**config.mk**
```make
export PLATFORM = asap7
export DESIGN_NAME = sram512_arbiter
export DESIGN_NICKNAME = d
export VERILOG_FILES = /design/src/rtl/sram512_arbiter.sv
export SDC_FILE = /design/constraint.sdc
export NUM_CORES = 1
export LEC_CHECK = 0
export BUFFER_PORTS_ARGS = -buffer_cell BUFx2_ASAP7_75t_R
export CAP_MARGIN = 25
export CORE_MARGIN = 3
export CORE_UTILIZATION = 45
export CORNER = TC
export DETAILED_ROUTE_END_ITERATION = 16
export PLACE_DENSITY = 0.74
export SYNTH_ARGS = -nofsm -noshare
export SYNTH_HDL_FRONTEND = slang
export SYNTH_SLANG_ARGS = --single-unit
```
**constraint.sdc**
```tcl
# times in ps, capacitances in fF
create_clock -name wb_clk_i -period 240 [get_ports wb_clk_i]
set_input_delay 72 -clock wb_clk_i [delete_from_list [all_inputs] [get_ports wb_clk_i]]
set_output_delay 72 -clock wb_clk_i [all_outputs]
set_load 5 [all_outputs]
```
**src/rtl/sram512_arbiter.sv**
```systemverilog
// Two-port req/ack arbiter sharing one 512x8 SRAM macro, one access per 4 cycles.
// Define SRAM_ARB_RR_EN for round-robin tie-breaking; otherwise port 0 has fixed priority.
module sram512_arbiter #(
  parameter int AW = 9,
  parameter int DW = 8
) (
  input  logic          wb_clk_i,
  input  logic          wb_rst_i,
  input  logic          req0_i,
  input  logic          req1_i,
  input  logic          we0_i,
  input  logic          we1_i,
  input  logic [AW-1:0] addr0_i,
  input  logic [AW-1:0] addr1_i,
  input  logic [DW-1:0] wdata0_i,
  input  logic [DW-1:0] wdata1_i,
  input  logic [DW-1:0] wmask0_i,
  input  logic [DW-1:0] wmask1_i,
  output logic          ack0_o,
  output logic          ack1_o,
  output logic [DW-1:0] rdata0_o,
  output logic [DW-1:0] rdata1_o,
  output logic          sram_cen_o,
  output logic          sram_gwen_o,
  output logic [DW-1:0] sram_wen_o,
  output logic [AW-1:0] sram_a_o,
  output logic [DW-1:0] sram_d_o,
  input  logic [DW-1:0] sram_q_i
);

  typedef enum logic [1:0] {IDLE, ISSUE, CAPT, ACK} state_t;

  state_t        state, state_nxt;
  logic          gnt, gnt_nxt;
  logic          we_q, we_nxt;
  logic          ack0_nxt, ack1_nxt;
  logic [DW-1:0] rdata0_nxt, rdata1_nxt;
  logic          cen_nxt, gwen_nxt;
  logic [DW-1:0] wen_nxt, d_nxt;
  logic [AW-1:0] a_nxt;

  logic          pick;
  logic          sel_we;
  logic [AW-1:0] sel_addr;
  logic [DW-1:0] sel_wdata, sel_wmask;

`ifdef SRAM_ARB_RR_EN
  logic last_gnt, last_gnt_nxt;
`endif

  // Tie-break: pick is the port index granted when a request is present.
  always_comb begin
    pick = req1_i;
    if (req0_i && req1_i) begin
`ifdef SRAM_ARB_RR_EN
      pick = ~last_gnt;
`else
      pick = 1'b0;
`endif
    end
  end

  assign sel_we    = pick ? we1_i    : we0_i;
  assign sel_addr  = pick ? addr1_i  : addr0_i;
  assign sel_wdata = pick ? wdata1_i : wdata0_i;
  assign sel_wmask = pick ? wmask1_i : wmask0_i;

  always_comb begin
    // NOTE: every next-value starts from a hold/default so no path leaves it unassigned (no latches).
    state_nxt  = state;
    gnt_nxt    = gnt;
    we_nxt     = we_q;
    ack0_nxt   = 1'b0;
    ack1_nxt   = 1'b0;
    rdata0_nxt = rdata0_o;
    rdata1_nxt = rdata1_o;
    cen_nxt    = sram_cen_o;
    gwen_nxt   = sram_gwen_o;
    wen_nxt    = sram_wen_o;
    a_nxt      = sram_a_o;
    d_nxt      = sram_d_o;
`ifdef SRAM_ARB_RR_EN
    last_gnt_nxt = last_gnt;
`endif
    unique case (state)
      IDLE: begin
        cen_nxt = 1'b1;
        if (req0_i || req1_i) begin
          // Pins are loaded here so they are already valid throughout ISSUE.
          gnt_nxt   = pick;
          we_nxt    = sel_we;
          cen_nxt   = 1'b0;
          gwen_nxt  = ~sel_we;
          wen_nxt   = sel_we ? ~sel_wmask : '1;
          a_nxt     = sel_addr;
          d_nxt     = sel_wdata;
          state_nxt = ISSUE;
`ifdef SRAM_ARB_RR_EN
          last_gnt_nxt = pick;
`endif
        end
      end
      ISSUE: begin
        cen_nxt   = 1'b1;
        gwen_nxt  = 1'b1;
        wen_nxt   = '1;
        state_nxt = CAPT;
      end
      CAPT: begin
        cen_nxt  = 1'b1;
        gwen_nxt = 1'b1;
        wen_nxt  = '1;
        if (!we_q) begin
          if (gnt) rdata1_nxt = sram_q_i;
          else     rdata0_nxt = sram_q_i;
        end
        ack0_nxt  = ~gnt;
        ack1_nxt  = gnt;
        state_nxt = ACK;
      end
      ACK: begin
        state_nxt = IDLE;
      end
      default: state_nxt = IDLE;
    endcase
  end

  always_ff @(posedge wb_clk_i) begin
    // NOTE: state registers use non-blocking assignments so every flop samples pre-edge values.
    if (wb_rst_i) begin
      state       <= IDLE;
      gnt         <= 1'b0;
      we_q        <= 1'b0;
      ack0_o      <= 1'b0;
      ack1_o      <= 1'b0;
      rdata0_o    <= '0;
      rdata1_o    <= '0;
      sram_cen_o  <= 1'b1;
      sram_gwen_o <= 1'b1;
      sram_wen_o  <= '1;
      sram_a_o    <= '0;
      sram_d_o    <= '0;
`ifdef SRAM_ARB_RR_EN
      last_gnt    <= 1'b1;
`endif
    end else begin
      state       <= state_nxt;
      gnt         <= gnt_nxt;
      we_q        <= we_nxt;
      ack0_o      <= ack0_nxt;
      ack1_o      <= ack1_nxt;
      rdata0_o    <= rdata0_nxt;
      rdata1_o    <= rdata1_nxt;
      sram_cen_o  <= cen_nxt;
      sram_gwen_o <= gwen_nxt;
      sram_wen_o  <= wen_nxt;
      sram_a_o    <= a_nxt;
      sram_d_o    <= d_nxt;
`ifdef SRAM_ARB_RR_EN
      last_gnt    <= last_gnt_nxt;
`endif
    end
  end

endmodule

```
==> results of run 1 <==
-- critical path, stage by stage (launching register included) --
cell,delay [ps]
DFFHQNx1,62
INVx1,12
BUFx2,28
-- registers in the layout, indices dropped and copies added, names as in the netlist --
register     count
sram_d_o         8
ack0_o           1
gnt              1
ack1_o           1
sram_cen_o       1
sram_gwen_o      1
rdata1_o         8
sram_a_o         9
we_q             1
state            2
sram_wen_o       8
rdata0_o         8
-- per-layer routing --
metal / vias to the layer above / wire, um / GRT usage [%]
M1: 1260 / - / -
M2: 1502 / 306 / 8.644
M3: 191 / 422 / 8.815
M4: 72 / 170 / 5.064
M5: 0 / 115 / 3.883
M6: 0 / 0 / 0
M7: - / 0 / 0
-- cells by family (layout without fill, tap and decap cells) --
| group | after synthesis | after routing | share of synthesized area, % |
|---|---|---|---|
| xor gates and xnor gates | 1 | 1 | 0.4626 |
| buffers and inverters | 93 | 234 | 14.55 |
| and+or+nand+nor | 64 | 64 | 16.32 |
| DFF | 49 | 49 | 41.21 |
| AOI/OAI and AO/OA | 93 | 93 | 27.46 |
-- placed cells by master (no fill, tap or decap), drive strengths merged --
master,synthesis,routed
XOR2,1,1
NOR2,9,9
OR2,3,3
OR4,3,3
AND4,1,1
OR3,8,8
AO221,2,2
DFFHQN,49,49
OA211,43,43
NAND2,20,20
AO21,47,47
AND2,2,2
AND3,18,18
OA21,1,1
INV,71,73
BUF,22,161
-- report_power, final --
group          switching [mW]  leakage (nW)  internal (mW)
clock network          0.0795         0.614         0.0300
registers              0.0109          11.0          0.275
logic                   0.114          33.8          0.115
total                   0.205          45.4          0.420
-- area by class of cell --
| cell class | count | area [sq um] |
|---|---|---|
| Fill cell | 444 | 25.40 |
| Multi-Input combinational cell | 158 | 15.34 |
| Sequential cell | 49 | 14.30 |
| Timing Repair Buffer | 155 | 12.64 |
| Inverter | 71 | 3.120 |
| Tap cell | 62 | 1.808 |
| Clock buffer | 6 | 0.4374 |
| Clock inverter | 2 | 0.1750 |
-- per-stage QoR --
| stage | util [%] | setup slack (ps) | instances | hold WS [ps] |
|---|---|---|---|---|
| final | 65.31 | 6.411 | 503 | 32.50 |
| after CTS | 62.60 | 0.1990 | 484 | 31.54 |
| after detailed placement | 61.65 | -3.046 | 475 | 66.27 |
| after global placement | 61.65 | 0.5503 | 475 | 66.13 |
| after global routing | 65.31 | -1.282 | 503 | 29.49 |
| after floorplan | - | 1.107 | 300 | 62.19 |
-- worst paths after layout --
path                             startpoint            end  slack (ps)  cells past startpoint
worst min-delay path               wb_rst_i     sram_cen_o          32                      2
worst min register to register          gnt         ack0_o          63                      1
worst max-delay path            rdata0_o[2]    rdata0_o[2]           6                      2
worst max register to register     state[0]  sram_wen_o[1]           7                      4
-- timing repair --
| action | CTS | global route |
|---|---|---|
| setup buffers | 1 | 19 |
| gates resized for setup | 0 | 22 |
| setup endpoints to repair | 1 | 42 |
==> metrics.md, run 1 <==
| Metric | Value |
|---|---|
| Final count of negative-setup-slack endpoints | `0` |
| Fin nets | `504` |
| Buffers added on ports | `~110` |
| Grt ovf | `0` |
| Max-slew violations | `0` |
| Setup TNS | `0 ps` |
| Initial Utilization | `47.35%` |
| Seq/Total Area, Yosys | `41.21%` |
| Total power | `0.6247 mW` |
| Pwr Density | `about 13000 mW/mm^2` |
| H-tree levels | `2` |
| Crit start category | `flop` |
| Row count | `31` |
| Pin count of the biggest net entering global routing | `23` |
| Remaining antenna violation count | `0` |
| 1st-iter DRT viols | `45` |
| DRC errors left | `0` |
| Vias in the first global route | `2697` |
| Layout overhead on the synthesized area | `37.93%` |
| Die Width | `14.78 um` |
| Top Ports | `between 100 and 150` |
| Synth top area cells | `DFFHQNx1 41%, OA211x2 14%, AO21x1 12%` |
| #FFs+latches synth | `49` |
| Post-synth top cells | `70 x INVx1, 49 x DFFHQNx1, 47 x AO21x1` |
| Via count | `3025` |
| CP Class | `flop to output port` |
| Synth Flop Type | `DFFHQNx1` |
| Worst-skew pair later-pin latency | `58 ps` |
| Worst EP arrival | `162 ps` |
| Vias/cell | `6.014` |
| Crit Path Max Fanout | `2` |
| Die area | `218.4 sq um` |
| Fmax | `4.281 GHz` |
| Gr usage total | `5.258%` |
| Clock Path Buffers | `2` |
| Yosys top cell area share | `~41%` |
| Tmin final | `approximately 230 ps` |
| Layout Skew | `between 5 and 6 ps` |
| Largest area contributor in the netlist | `DFFHQNx1` |
| Gpl congestion | `0.5348` |
| CTS buffer count | `5` |
| RSZ-0062 raised after global routing | `yes` |
| Outcome | `finished clean` |
| Post-synth net total | `between 300 and 400` |
| Worst setup EP type | `output port` |
| Most common cell in the netlist | `INVx1` |
| Diodes inserted | `0` |
| Placed inst area | `45.14 sq um` |
| Share of layout cells above drive strength 1 | `~49%` |
| Synthesized cell area | `34.67 sq um` |
| Drt wl/cell | `~2.0 um` |
| Period utilization | `a little over nine tenths` |
| Slew @ Worst Pin | `65.08 ps` |
| Syn_area_per_cell | `0.1156 sq um` |
| First-pass GRT wire length | `about 1400 um` |
| Worst VDD drop | `3.313 mV` |
| Wire length after detailed routing | `approximately 1000 um` |
| Relative slew slack | `between 70% and 80%` |
| Library cells used by synthesis | `20` |
| Finished Cell Area | `47.82 sq um` |
| CTS clk-pin slew, worst paths | `46 ps` |
| TritonCTS clock tree | `done` |
| Clk sinks | `49` |
| Tightest Hold Check Type | `input pin to flop` |
| Critical path required time | `168 ps` |
| First-pass iteration count of the detailed router | `4` |
| Max-Cap Viols | `0` |
| Chip height | `14.78 um` |
| Placeable Area | `73.22 sq um` |
| FFs w/ async S/R, synth | `0%` |
| Hold-fix buffers, CTS | `0` |
| Dpl hpwl | `a little over 800 um` |
| Leakage power | `45.38 nW` |
| Cells after synthesis | `300` |
| Root Buffer | `BUFx2` |
| Yosys Warn Count | `1` |
| Hold Violations, Final | `0` |
(Power assumes the default switching activity.)
==> run 2, diff against run 1 <==
ABC_AREA = 1   (was unset)
CORE_MARGIN = 1   (was 3)
CORE_UTILIZATION = 46   (was 45)
==> run 2 against run 1 <==
Core utilization fell by 2.8 points; highest routed layer unchanged; critical path depth rose by 5; sequential power rose by 1%; synthesized cell count rose by 7.0%; critical path type is now flop to flop.
==> metrics.md, run 2 <==
| Metric | Value |
|---|---|
| Row count | `33 (+6.5%)` |
| Top Ports | `109 (unchanged)` |
| Remaining antenna violation count | `0 (unchanged)` |
| Routed wire length on M4 | `80 um (-53%)` |
| Yosys top cell area share | `37.33% (-3.9 points)` |
| Most frequent cells in the layout | `115 x BUFx2, 60 x INVx1, 52 x NAND2x1, 48 x DFFHQNx1, 37 x AOI21x1` |
| Die area | `123.7 sq um (-43%)` |
| Vias/cell | `5.710 (-5.1%)` |
| First-pass iteration count of the detailed router | `2 (-2)` |
| Post-synth net total | `385 (+5.8%)` |
| Yosys Warn Count | `1 (unchanged)` |
| 1st-iter DRT viols | `36 (-20%)` |
| Util after Layout | `62.50% (-2.8 points)` |
| First-pass GRT wire length | `1234 um (-14%)` |
| Synth top area cells | `DFFHQNx1 37%, NAND2x1 12%, AOI21x1 11%` |
| Placed Cells | `503 (+5.9%)` |
| Outcome | `finished clean` |
| CP cell instances | `BUFx6f -> XOR2x2 -> NOR2x1 -> BUFx6f -> NAND2x1 -> NAND2x1 -> NAND2x1` |
| Gr usage total | `7.530% (+2.3 points)` |
| Dpl hpwl | `599.8 um (-27%)` |
| Relative slew slack | `85.64% (+6.0 points)` |
| CTS clk-pin slew, worst paths | `42 ps (-4 ps)` |
| Layout overhead on the synthesized area | `32.00%` |
| Vias in the first global route | `2979 (+10%)` |
| Buffers added on ports | `108 (unchanged)` |
| Max-Cap Viols | `0 (unchanged)` |
| DRC errors left | `0 (unchanged)` |
| TritonCTS clock tree | `done` |
| Register with the highest flop count | `sram_a_o` |
| FF+latch area | `14.30 sq um (unchanged)` |
| CTS buffer count | `5 (unchanged)` |
| Area of the multi-input gates | `19.65 sq um (+28%)` |
| Total power | `0.6452 mW (+3.3%)` |
| Worst-case reg-to-reg path depth | `7 (+3)` |
| Hold-fix buffers, CTS | `0 (unchanged)` |
| Die Width | `11.12 um (-25%)` |
| FFs w/ async S/R, synth | `0% (unchanged)` |
| Largest area contributor in the netlist | `DFFHQNx1` |
| Worst flop-to-flop path startpoint | `state[0]` |
| Initial Utilization | `47.35% (about the same)` |
| Gpl congestion | `0.5188 (-3.0%)` |
| Setup TNS | `0 ps (unchanged)` |
| Placed inst area | `49.32 sq um (+9.3%)` |
| Tightest Hold Check Type | `input pin to flop` |
| Crit-path slowest cell | `DFFHQNx2` |
| Hold path cells | `3 (+1)` |
| Placeable Area | `80.83 sq um (+10%)` |
| FILL cells | `506 (+14%)` |
| Pin count of the biggest net entering global routing | `20 (-13%)` |
| RSZ-0062 raised after global routing | `yes` |
| Cells after synthesis | `321 (+7.0%)` |
| Via count | `2952 (-2.4%)` |
| Largest register FFs | `9 (unchanged)` |
| Slew @ Worst Pin | `45.95 ps (-19.13 ps)` |
| Fmax | `4.302 GHz (+0.48%)` |
| Diodes inserted | `0 (unchanged)` |
| Crit Path Max Fanout | `9 (+7)` |
| Grt ovf | `0 (unchanged)` |
| #FFs+latches synth | `49 (unchanged)` |
| Max incr delay on CP | `77 ps (+15 ps)` |
| R2R Path End | `sram_wen_o[1]` |
| Hold path start | `addr0_i[1]` |
| Worst-skew pair later-pin latency | `55 ps (-3 ps)` |
| Drt wl/cell | `1.435 um (-29%)` |
| Period utilization | `96.86% (-0.47 points)` |
| CP Launch Point | `state[0]` |
| Hold worst-path end | `sram_a_o[1]` |
| Commonest non-fill, non-tap cell in the layout | `BUFx2` |
| CP most frequent cell | `NAND2x1` |
| Post-synth top cells | `60 x INVx1, 52 x NAND2x1, 49 x DFFHQNx1` |
| M2 WL | `274 um (-10%)` |
| Root Buffer | `BUFx2` |
| CP Class | `flop to flop` |
| Hold Violations, Final | `0 (unchanged)` |
| Seq/Total Area, Yosys | `37.33% (-3.9 points)` |
| Worst VDD drop | `3.153 mV (-4.8%)` |
| Most common cell in the netlist | `INVx1` |
| Leakage power | `43.07 nW (-5.1%)` |
| Synth Flop Type | `DFFHQNx1` |
| Layout Skew | `4.257 ps (-1.569 ps)` |
| Library cells used by synthesis | `23 (+15%)` |
| Pwr Density | `12770 mW/mm^2 (-2.2%)` |
| H-tree levels | `2 (unchanged)` |
| Critical path required time | `283 ps (+115 ps)` |
| R2R setup slack | `8 ps (about the same)` |
| Synthesized cell area | `38.27 sq um (+10%)` |
| Worst setup EP type | `flop` |
| Tmin final | `232.5 ps (-1.121 ps)` |
| Clock Path Buffers | `2 (unchanged)` |
| Worst EP arrival | `275 ps (+113 ps)` |
| Crit start category | `flop` |
| Chip height | `11.12 um (-25%)` |
| Fin nets | `514 (+2.0%)` |
| Clk sinks | `49 (unchanged)` |
| Finished Cell Area | `50.52 sq um (+5.6%)` |
| Share of layout cells above drive strength 1 | `38.58% (-10 points)` |
| M3 WL | `335 um (-21%)` |
| Final count of negative-setup-slack endpoints | `0 (unchanged)` |
| Wire length after detailed routing | `742 um (-27%)` |
| Syn_area_per_cell | `0.1192 sq um (+3.2%)` |
| Fin cells | `517 (+2.8%)` |
| Max-slew violations | `0 (unchanged)` |
run 2: cells by family (layout without fill, tap and decap cells):
kind of cell,Yosys count,after routing,synth area share [%]
xor+xnor,2,2,0.8762
simple gates,101,101,24.11
buf+inv,78,208,11.47
flops,49,49,37.33
compound gates,91,91,26.21
run 2: area by class of cell:
type	count	share of cell area, %
multi-input combinational	194	38.90
sequential	49	28.31
timing repair buffer	137	22.02
inverter	63	5.801
tap	66	3.810
clock buffer	8	1.154
run 2: worst max path at each step:
stage	end	slack, ps	depth (start not counted)
finish	sram_wen_o[1]	8	7
floorplan	sram_wen_o[6]	1	9
detailed placement	sram_d_o[1]	-6	7
global placement	sram_d_o[1]	-2	7
CTS	gnt	2	6
global route	sram_wen_o[4]	-0.3	2
run 2: repair_timing:
| item | CTS | global route |
|---|---|---|
| setup buffers | 1 | 5 |
| setup endpoints to repair | 1 | 19 |
| gates resized for setup | 0 | 2 |
| gates cloned | 0 | 0 |
run 2: worst max-delay path: cells and delay by family, from the launching register on:
family	cells	cell delay (ps)
buffers and inverters	2	51
flip-flops	1	77
XOR/XNOR	1	37
AND/OR/NAND/NOR	4	53
run 2: where the power goes:
part | leakage [nW] | switching (mW) | internal [mW]
registers | 11.0 | 0.0136 | 0.276
logic | 31.6 | 0.146 | 0.103
clock network | 0.546 | 0.0731 | 0.0335
total | 43.1 | 0.233 | 0.412
run 2: stage by stage:
stage	hold WS (ps)	worst slack (ps)
floorplan	63.51	1.423
global placement	65.05	-2.144
detailed placement	65.48	-6.347
CTS	29.33	1.683
global route	27.99	-0.2929
finish	31.17	7.532
run 2: layer usage:
metal  share of wire, %  GRT usage [%]
M3                   45          14.10
M6                    0              0
M2                   37          15.83
M4                   11          3.821
M7                    0              0
M5                  7.0          3.290
